## config.mk

```make
export PLATFORM = asap7
export DESIGN_NAME = aic1106_rx_fifo
export DESIGN_NICKNAME = d
export VERILOG_FILES = /design/src/rtl/aic1106_pkg.sv /design/src/rtl/aic1106_sync_fifo.sv /design/src/rtl/aic1106_rx_fifo.sv
export SDC_FILE = /design/constraint.sdc
export NUM_CORES = 2
export LEC_CHECK = 0
export BUFFER_PORTS_ARGS = -buffer_cell BUFx4_ASAP7_75t_R
export CAP_MARGIN = 25
export CORE_ASPECT_RATIO = 1.2
export CORE_MARGIN = 2.5
export CORE_UTILIZATION = 50
export CORNER = BC
export DETAILED_ROUTE_END_ITERATION = 6
export GPL_TIMING_DRIVEN = 0
export PLACE_DENSITY = 0.72
export SYNTH_ARGS = -nofsm -noshare
export SYNTH_HDL_FRONTEND = slang
export SYNTH_SLANG_ARGS = --single-unit
export TNS_END_PERCENT = 20
```

## constraint.sdc

```tcl
# times in ps, capacitances in fF
create_clock -name csi_clk -period 280 [get_ports csi_clk]
set_input_delay 14 -clock csi_clk [delete_from_list [all_inputs] [get_ports csi_clk]]
set_output_delay 14 -clock csi_clk [all_outputs]
set_load 2 [all_outputs]
```

## src/rtl/aic1106_pkg.sv

```systemverilog
// Shared constants and types for the AIC1106 receive path: register map,
// STATUS/CONTROL bit positions and the 32-bit stereo sample word.
package aic1106_pkg;

   localparam logic [1:0] ADDR_DATA   = 2'd0;
   localparam logic [1:0] ADDR_STATUS = 2'd1;
   localparam logic [1:0] ADDR_CTRL   = 2'd2;

   localparam int STAT_EMPTY_BIT = 16;
   localparam int STAT_FULL_BIT  = 17;
   localparam int STAT_OVF_BIT   = 18;
   localparam int STAT_UDR_BIT   = 19;
   localparam int STAT_DROP_LSB  = 24;

   localparam int CTRL_FLUSH_BIT = 0;
   localparam int CTRL_EN_BIT    = 1;
   localparam int CTRL_IRQEN_BIT = 2;
   localparam int CTRL_THR_LSB   = 8;
   localparam int THR_W          = 8;

   localparam int DROP_W = 8;
   localparam logic [DROP_W-1:0] DROP_MAX = 8'hFF;

   // [15:0] first channel, [31:16] second channel
   typedef struct packed {
      logic [15:0] ch1;
      logic [15:0] ch0;
   } aic1106_sample_t;

   function automatic logic [DROP_W-1:0] sat_inc(input logic [DROP_W-1:0] v);
      logic [DROP_W-1:0] r;
      if (v == DROP_MAX) begin
         r = v;
      end else begin
         r = v + 8'd1;
      end
      return r;
   endfunction

endpackage

```

## src/rtl/aic1106_sync_fifo.sv

```systemverilog
// Synchronous FIFO with occupancy count; push/pop arrive pre-qualified from
// the register block and flush overrides both.
module aic1106_sync_fifo
   import aic1106_pkg::*;
#(
   parameter int DEPTH = 64,
   parameter int AW    = $clog2(DEPTH)
) (
   input  logic            clk,
   input  logic            rst,
   input  logic            push,
   input  logic            pop,
   input  logic            flush,
   input  aic1106_sample_t wdata,
   output aic1106_sample_t rdata,
   output logic [AW:0]     level,
   output logic            full,
   output logic            empty
);

   aic1106_sample_t mem_q [DEPTH];
   logic [AW-1:0]   wr_ptr_q, wr_ptr_d;
   logic [AW-1:0]   rd_ptr_q, rd_ptr_d;
   logic [AW:0]     level_q, level_d;

   // Next pointer/level; flush wins over any same-cycle push or pop
   always_comb begin
      wr_ptr_d = wr_ptr_q;
      rd_ptr_d = rd_ptr_q;
      level_d  = level_q;
      if (flush) begin
         wr_ptr_d = '0;
         rd_ptr_d = '0;
         level_d  = '0;
      end else begin
         if (push) begin
            wr_ptr_d = wr_ptr_q + AW'(1);
         end else begin
            wr_ptr_d = wr_ptr_q;
         end
         if (pop) begin
            rd_ptr_d = rd_ptr_q + AW'(1);
         end else begin
            rd_ptr_d = rd_ptr_q;
         end
         case ({push, pop})
            2'b10:   level_d = level_q + (AW+1)'(1);
            2'b01:   level_d = level_q - (AW+1)'(1);
            default: level_d = level_q;
         endcase
      end
   end

   // Pointer and level state
   always_ff @(posedge clk or posedge rst) begin
      if (rst) begin
         wr_ptr_q <= '0;
         rd_ptr_q <= '0;
         level_q  <= '0;
      end else begin
         wr_ptr_q <= wr_ptr_d;
         rd_ptr_q <= rd_ptr_d;
         level_q  <= level_d;
      end
   end

   // Sample storage, intentionally unreset
   always_ff @(posedge clk) begin
      if (push && !flush) begin
         mem_q[wr_ptr_q] <= wdata;
      end
   end

   assign rdata = mem_q[rd_ptr_q];
   assign level = level_q;
   assign full  = (level_q == (AW+1)'(DEPTH));
   assign empty = (level_q == '0);

endmodule

```

## src/rtl/aic1106_rx_fifo.sv

```systemverilog
// AIC1106 receive sample buffer: Avalon-ST capture into a FIFO, Avalon-MM
// DATA/STATUS/CONTROL slave. Define AIC1106_RX_IRQ_EN for the level IRQ.
module aic1106_rx_fifo
   import aic1106_pkg::*;
#(
   parameter int DEPTH = 64,
   parameter int AW    = $clog2(DEPTH)
) (
   input  logic        csi_clk,
   input  logic        csi_reset,
   input  logic [31:0] asi_data,
   input  logic        asi_valid,
   input  logic [1:0]  avs_s_address,
   input  logic        avs_s_chipselect,
   input  logic        avs_s_read,
   input  logic        avs_s_write,
   input  logic [31:0] avs_s_writedata,
   output logic [31:0] avs_s_readdata,
   output logic        ins_irq
);

   aic1106_sample_t   head_s;
   logic [AW:0]       level_s;
   logic              full_s, empty_s;
   logic              rd_s, wr_s, data_rd_s, status_wr_s, ctrl_wr_s;
   logic              flush_s, pop_s, push_s, drop_s, clear_ovf_s;
   logic [31:0]       status_s, ctrl_s, rdmux_s;
   logic [DROP_W-1:0] drop_base_s;

   logic              enable_q, enable_d;
   logic              overflow_q, overflow_d;
   logic              underrun_q, underrun_d;
   logic [DROP_W-1:0] drop_cnt_q, drop_cnt_d;
   logic [31:0]       readdata_q, readdata_d;

   assign rd_s        = avs_s_chipselect & avs_s_read;
   assign wr_s        = avs_s_chipselect & avs_s_write;
   assign data_rd_s   = rd_s & (avs_s_address == ADDR_DATA);
   assign status_wr_s = wr_s & (avs_s_address == ADDR_STATUS);
   assign ctrl_wr_s   = wr_s & (avs_s_address == ADDR_CTRL);
   assign flush_s     = ctrl_wr_s & avs_s_writedata[CTRL_FLUSH_BIT];
   assign clear_ovf_s = status_wr_s & avs_s_writedata[STAT_OVF_BIT];

   // A same-cycle pop frees the slot, so a push into a full FIFO still lands
   assign pop_s  = data_rd_s & ~empty_s;
   assign push_s = asi_valid & enable_q & ~flush_s & (~full_s | pop_s);
   assign drop_s = asi_valid & enable_q & ~flush_s & full_s & ~pop_s;

   aic1106_sync_fifo #(
      .DEPTH (DEPTH),
      .AW    (AW)
   ) u_fifo (
      .clk   (csi_clk),
      .rst   (csi_reset),
      .push  (push_s),
      .pop   (pop_s),
      .flush (flush_s),
      .wdata (aic1106_sample_t'(asi_data)),
      .rdata (head_s),
      .level (level_s),
      .full  (full_s),
      .empty (empty_s)
   );

`ifdef AIC1106_RX_IRQ_EN
   logic             irq_en_q, irq_en_d;
   logic [THR_W-1:0] threshold_q, threshold_d;
   logic             irq_q, irq_d;

   // Threshold compare in 9 bits so thresholds above DEPTH can never match
   always_comb begin
      if (ctrl_wr_s) begin
         irq_en_d    = avs_s_writedata[CTRL_IRQEN_BIT];
         threshold_d = avs_s_writedata[CTRL_THR_LSB +: THR_W];
      end else begin
         irq_en_d    = irq_en_q;
         threshold_d = threshold_q;
      end
      irq_d = irq_en_q && (threshold_q != 8'd0) && (9'(level_s) >= {1'b0, threshold_q});
   end

   // Interrupt configuration and output register
   always_ff @(posedge csi_clk or posedge csi_reset) begin
      if (csi_reset) begin
         irq_en_q    <= 1'b0;
         threshold_q <= 8'd0;
         irq_q       <= 1'b0;
      end else begin
         irq_en_q    <= irq_en_d;
         threshold_q <= threshold_d;
         irq_q       <= irq_d;
      end
   end

   assign ins_irq = irq_q;
`else
   assign ins_irq = 1'b0;
`endif

   // STATUS / CONTROL read images and the read mux
   always_comb begin
      status_s = 32'd0;
      status_s[AW:0]                          = level_s;
      status_s[STAT_EMPTY_BIT]                = empty_s;
      status_s[STAT_FULL_BIT]                 = full_s;
      status_s[STAT_OVF_BIT]                  = overflow_q;
      status_s[STAT_UDR_BIT]                  = underrun_q;
      status_s[STAT_DROP_LSB +: DROP_W]       = drop_cnt_q;
      ctrl_s = 32'd0;
      ctrl_s[CTRL_EN_BIT]                     = enable_q;
`ifdef AIC1106_RX_IRQ_EN
      ctrl_s[CTRL_IRQEN_BIT]                  = irq_en_q;
      ctrl_s[CTRL_THR_LSB +: THR_W]           = threshold_q;
`endif
      case (avs_s_address)
         ADDR_DATA:   rdmux_s = empty_s ? 32'd0 : 32'(head_s);
         ADDR_STATUS: rdmux_s = status_s;
         ADDR_CTRL:   rdmux_s = ctrl_s;
         default:     rdmux_s = 32'd0;
      endcase
   end

   // Flag and control next-state; a new event beats a same-cycle W1C
   always_comb begin
      if (ctrl_wr_s) begin
         enable_d = avs_s_writedata[CTRL_EN_BIT];
      end else begin
         enable_d = enable_q;
      end
      drop_base_s = clear_ovf_s ? {DROP_W{1'b0}} : drop_cnt_q;
      drop_cnt_d  = drop_s ? sat_inc(drop_base_s) : drop_base_s;
      overflow_d  = drop_s | (overflow_q & ~clear_ovf_s);
      underrun_d  = (data_rd_s & empty_s) |
                    (underrun_q & ~(status_wr_s & avs_s_writedata[STAT_UDR_BIT]));
      if (rd_s) begin
         readdata_d = rdmux_s;
      end else begin
         readdata_d = readdata_q;
      end
   end

   // Register file state
   always_ff @(posedge csi_clk or posedge csi_reset) begin
      if (csi_reset) begin
         enable_q   <= 1'b0;
         overflow_q <= 1'b0;
         underrun_q <= 1'b0;
         drop_cnt_q <= 8'd0;
         readdata_q <= 32'd0;
      end else begin
         enable_q   <= enable_d;
         overflow_q <= overflow_d;
         underrun_q <= underrun_d;
         drop_cnt_q <= drop_cnt_d;
         readdata_q <= readdata_d;
      end
   end

   assign avs_s_readdata = readdata_q;

   logic unused_s;
   assign unused_s = ^avs_s_writedata;

endmodule

```

Word-level counts from Yosys, hierarchy flattened
Memories as Yosys holds them, arrays and structs flattened. Index checks and enable logic that the tools add are counted.

Register bits: 62. Bits in writable memories: 2048. Memories kept: 1.

Add/subtract/negate cells: 5. Equal/unequal tests: 6. Mux-type cells: 13. Bitwise gates (word level): 26. Reduce and logical (&&, ||, !) cells: 7.

Memory list: u_fifo.mem_q (depth 64, bits a word 32, rd ports 1, clocked after memory_dff 0, wr ports 1, RTL line aic1106_sync_fifo.sv:21) `aic1106_sample_t mem_q [DEPTH];`.

Operators by type and width (count): $pmux 32 s3 (1); $mux 32 (1); $mux 6 (4); $mux 8 (3); $and 1x1->1 (17); $pmux 7 s2 (1); $add 6x1->6 const B (2); $add 8x1->8 const B (1); $eq 8x8->1 const B (1); $add 7x1->7 const B (1); $eq 7x7->1 const B (1); $logic_not 7->1 (1); $mux 7 (1); $sub 7x1->7 const B (1); $not 1->1 (6); $eq 2x1->1 const B (2); $eq 2x2->1 const B (2); $reduce_bool 2->1 (2); $or 1x1->1 (3); $reduce_bool 3->1 (1); $logic_not 2->1 (1); $mux 1 (2); $logic_and 1x1->1 (1); $logic_not 1->1 (1).

Logic depth before layout (Yosys ltp)
Depth in word-level cells: 9. Mapped depth: 11. Depth with buffers taken out: 9.

Cells and area by module
From an unflattened synthesis, not the netlist that was laid out.

Cells, all modules: 10998. Area, all modules: 1406.999 um^2.

Modules (own cells, without submodules): aic1106_sync_fifo (times used 1, cells an instance 10786, area each 1375.200 um^2, seq. area each 604.399 um^2); aic1106_rx_fifo (times used 1, cells an instance 212, area each 31.799 um^2, seq. area each 16.300 um^2).

Worst setup path after synthesis
OpenSTA, ideal clock, no wires.

Path type: flip-flop to flip-flop. Start: register u_fifo.level_q[2] (netlist: u_fifo.level[2]). End: memory u_fifo.mem_q[51][23] in the netlist's numbering. Setup time: 15.0 ps. Arrival: 261.2 ps. Required time: 265.0 ps. Path slack: 3.8 ps. Stages on the path, launching flop included: 12. Buffers on the path: 4. Path through: DFFASRHQNx1 -> BUFx3 -> AND4x2 -> AND3x2 -> AOI211x1 -> BUFx6f -> AND3x2 -> AND2x2 -> BUFx6f -> BUFx3 -> NOR2x1 -> AO21x2.

Word-level cells in the longest chain between the ends: 8. Elaborated cells on any way between the ends: 10. Classes of those cells: eq/ne (1); mux (2); bitwise (5); reduce/logical (2).

RTL lines: start: declaration (RTL line aic1106_sync_fifo.sv:24) `logic [AW:0] level_q, level_d;`; start signal: assignment (RTL line aic1106_sync_fifo.sv:63) `level_q <= level_d;`; $logic_not 7->1 (RTL line aic1106_sync_fifo.sv:77) `assign empty = (level_q == '0);`; $not 1->1 (RTL line aic1106_rx_fifo.sv:45) `assign pop_s = data_rd_s & ~empty_s;`; $and 1x1->1 (RTL line aic1106_rx_fifo.sv:45); $or 1x1->1 * (RTL line aic1106_rx_fifo.sv:46) `assign push_s = asi_valid & enable_q & ~flush_s & (~full_s | pop_s);`; $and 1x1->1 * (RTL line aic1106_rx_fifo.sv:46); $logic_and 1x1->1 * (RTL line aic1106_sync_fifo.sv:69) `if (push && !flush) begin`; $mux 1 * (RTL line aic1106_sync_fifo.sv:69); $mux 1 (implied by the code) * (RTL line aic1106_sync_fifo.sv:70) `mem_q[wr_ptr_q] <= wdata;`; end: declaration (RTL line aic1106_sync_fifo.sv:21).

Every way passes the cells marked *; elsewhere a longest branch is shown, timed or not.

Worst setup path in the final report
Start: register u_fifo.rd_ptr_q[0]. End: register readdata_q[6] (netlist: avs_s_readdata[6]).

Word-level cells in the longest chain between the ends: 3.

RTL lines: start: declaration (RTL line aic1106_sync_fifo.sv:23) `logic [AW-1:0] rd_ptr_q, rd_ptr_d;`; start signal: assignment (RTL line aic1106_sync_fifo.sv:62) `rd_ptr_q <= rd_ptr_d;`; $mem_v2 64x32; $mux 32 (RTL line aic1106_rx_fifo.sv:116) `ADDR_DATA: rdmux_s = empty_s ? 32'd0 : 32'(head_s);`; $pmux 32 s3 (RTL line aic1106_rx_fifo.sv:115) `case (avs_s_address)`; end signal: assignment (RTL line aic1106_rx_fifo.sv:155) `readdata_q <= readdata_d;`; end: declaration (RTL line aic1106_rx_fifo.sv:34) `logic [31:0] readdata_q, readdata_d;`.

Every way passes these cells. A chain may end at the register's enable or synchronous reset.

==> out/summary.txt <==
Status = finished with violations
Failing checks = setup timing
TritonCTS clock tree = done
First-pass GRT wire length = 85.13 mm
Clock Skew = 14.60 ps
Total gr overflow = 0
Leakage power = 1069 nW
Ys async rst share = 2.938%
Gr usage total = 22.80%
Fin crit share = 123.9%
Rel. slew slack = 44.67%
Fmax = 2882 MHz
Worst Tran Pin Value = 177.1 ps
Most used DFF post-synth = DFFHQNx1
CP Launch Type = flip-flop
RSZ-0062 raised after global routing = true
Worst-Skew Late Latency = 104 ps
Min-Delay Path Class = input port to flip-flop
Root Buffer = BUFx16f
Vias in the first global route = 96.25k
First-pass iteration count of the detailed router = 6
Post-synth cell types = 40
Worst EP required = 358 ps
Fin cells = 12.17k
Routed Antenna Nets = 0
Peak supply drop = 17.81 mV
R2R setup slack = -67 ps
Pin count of the biggest net entering global routing = 39
Most common cell after layout, fill and taps aside = AO21x1
Worst setup margin = -66.94 ps
Post-synthesis cell count = 10.98k
Final hold slack = 13.50 ps
Final Hold Viols = 0
H-tree depth = 3
Initial core utilization = 50.32%
CTS Sinks = 2110
Synthesis-stage register bit count = 2110
Chip Width = 53.62 µm
Max Cap Viol = 0
GPL Wtd Cong = 0.7885
Synthesized area per cell = 0.1292 µm²
Share of cells above drive strength 1 = 26.92%
PD cells = 31410 mW/mm²
Number of remaining DRC errors = 0
Area delta synth->final = 10.11%
IO Port Bufs = 43
Post-synthesis sequential area ratio = 43.77%
Core area = 0.002818 mm²
N_diodes = 0
Final #Nets = 11.62k
TritonCTS buffer count = 100
Drt via density = 10.11
Hpwl dp = 48.08 mm
Clock transition at path regs = 16 ps
Critical path type = flip-flop to flip-flop
Clock buffer depth = 3
Endpoints failing setup = 2060
Cell Rows = 215
Min cycle time layout = 346.9 ps
Iter 0 DRT Violations = 3749
Boundary Pins = 105
Worst Path Max Fanout = 8
Die area = 0.003396 mm²
Inst Count DP = 11.62k
Routed wire per std cell = 5.673 µm
Yosys Warn Count = 1
Mapped Area = 0.001418 mm²
Die H = 63.34 µm
Crit path DAT = 425 ps
Routed vias = 123.0k
Routed wire length = 69.01 mm
Critical Path End Type = flip-flop
Final max-slew violation count = 0
Most frequent cells in the layout = 2716 x AO21x1, 2048 x DFFHQNx1, 2004 x NOR2x1, 711 x AND2x2, 679 x BUFx2
-- cell type report --
cell class | instances | area [µm²]
Inverter | 484 | 21.27
Sequential cell | 2110 | 620.7
Fill cell | 13700 | 1257
Tap cell | 538 | 15.69
Buffer | 1102 | 119.8
Tie cell | 63 | 2.756
Multi-Input combinational cell | 7277 | 685.1
Timing Repair Buffer | 406 | 37.14
Clock inverter | 34 | 3.310
Clock buffer | 151 | 55.65
-- power by group --
group / internal [mW] / switching [mW] / leakage [nW]
Clock: 6.05 / 4.34 / 59.5
Combinational: 8.54 / 13.4 / 738
Sequential: 15.1 / 1.60 / 272
Total: 29.7 / 19.4 / 1070
-- through the flow --
stage | setup WS (ps) | total power, mW | TNS, ps | area [µm²] | utilization, %
floorplan | 3.764 | 29.11 | 0 | 1421 | -
global placement | -131.5 | 35.56 | -98625 | 1441 | 51.13
detailed placement | -130.8 | 35.66 | -102459 | 1441 | 51.14
CTS | -45.33 | 46.86 | -38188 | 1539 | 54.62
global route | -55.26 | 48.42 | -61850 | 1561 | 55.41
finish | -66.94 | 49.04 | -54592 | 1561 | 55.41
-- cells in the mapped netlist (6+ instances only) --
library cell	count	area, µm²
INVx1	484	21.17
DFFASRHQNx1	62	23.50
OA211x2	396	46.19
OR2x2	9	0.7873
AOI221x1	78	15.92
BUFx6f	143	20.85
AO21x1	2725	238.4
AO221x1	150	21.87
AOI22x1	86	12.54
DFFHQNx1	2048	597.2
AND4x1	15	1.531
OR3x1	208	18.20
OA21x2	143	14.59
AND3x1	101	8.835
BUFx3	156	13.65
AO32x1	22	2.566
AO21x2	56	5.715
BUFx4f	62	7.232
NOR2x1	2032	177.8
OAI21x1	61	7.115
XNOR2x2	9	1.443
AND2x2	742	64.91
NAND2x1	377	32.98
BUFx2	743	54.16
OR4x1	6	0.6124
OAI22x1	35	5.103
-- state kept, by name, indices dropped and copies added, names as in the netlist --
name,cells
u_fifo.level,7
u_fifo.mem_q,2048
u_fifo.rd_ptr_q,6
underrun_q,1
drop_cnt_q,8
enable_q,1
avs_s_readdata,32
u_fifo.wr_ptr_q,6
overflow_q,1
-- kinds of logic (layout without fill, tap and decap cells) --
group           Yosys count  count (layout)  share of synthesized area (%)
simple gates           3507            3510                          21.71
fa+ha+maj                 1               1                        0.01439
buf+inv                1589            2177                          8.262
other cells               2              63                       0.006169
flops                  2110            2110                          43.77
compound gates         3756            3756                          26.13
xor+xnor                 10              10                         0.1131
-- path summary, 6_finish.rpt --
kind | from | end | depth (start not counted)
max | u_fifo.rd_ptr_q[0] | avs_s_readdata[6] | 12
min | asi_data[19] | u_fifo.mem_q[19][19] | 5
max reg2reg | u_fifo.rd_ptr_q[0] | avs_s_readdata[6] | 12
min reg2reg | u_fifo.mem_q[7][22] | u_fifo.mem_q[7][22] | 2
max in group asynchronous | csi_reset | avs_s_readdata[20] | 10
min in group asynchronous | csi_reset | enable_q | 9
-- repair_timing --
item                                    in CTS  in global routing
hold buffers                               198                  0
resized for setup                          639                260
endpoints found under the setup margin    2089               2080
pin swaps                                   49                 41
cloned                                       6                 26
endpoints found under the hold margin     2002                  0
setup buffers                               53                 82
-- metal layers --
layer / global-route usage (%) / wire [µm]
M7: 0.05642 / 242
M6: 0.001791 / 594
M5: 18.19 / 9277
M4: 16.51 / 14960
M3: 40.75 / 28340
M2: 38.63 / 15590
-- worst max-delay path, stage by stage, from the launching register on --
cell and delay, ps:
DFFASRHQNx1 51, BUFx6f 24, BUFx12f 18, BUFx12f 13, BUFx12f 21, BUFx6f 22
BUFx12f 13, AND2x2 20, AO21x1 24, AOI221x1 15, AO221x1 28, AO21x1 19
AO21x1 16
Power figures use the tool's default switching activity.
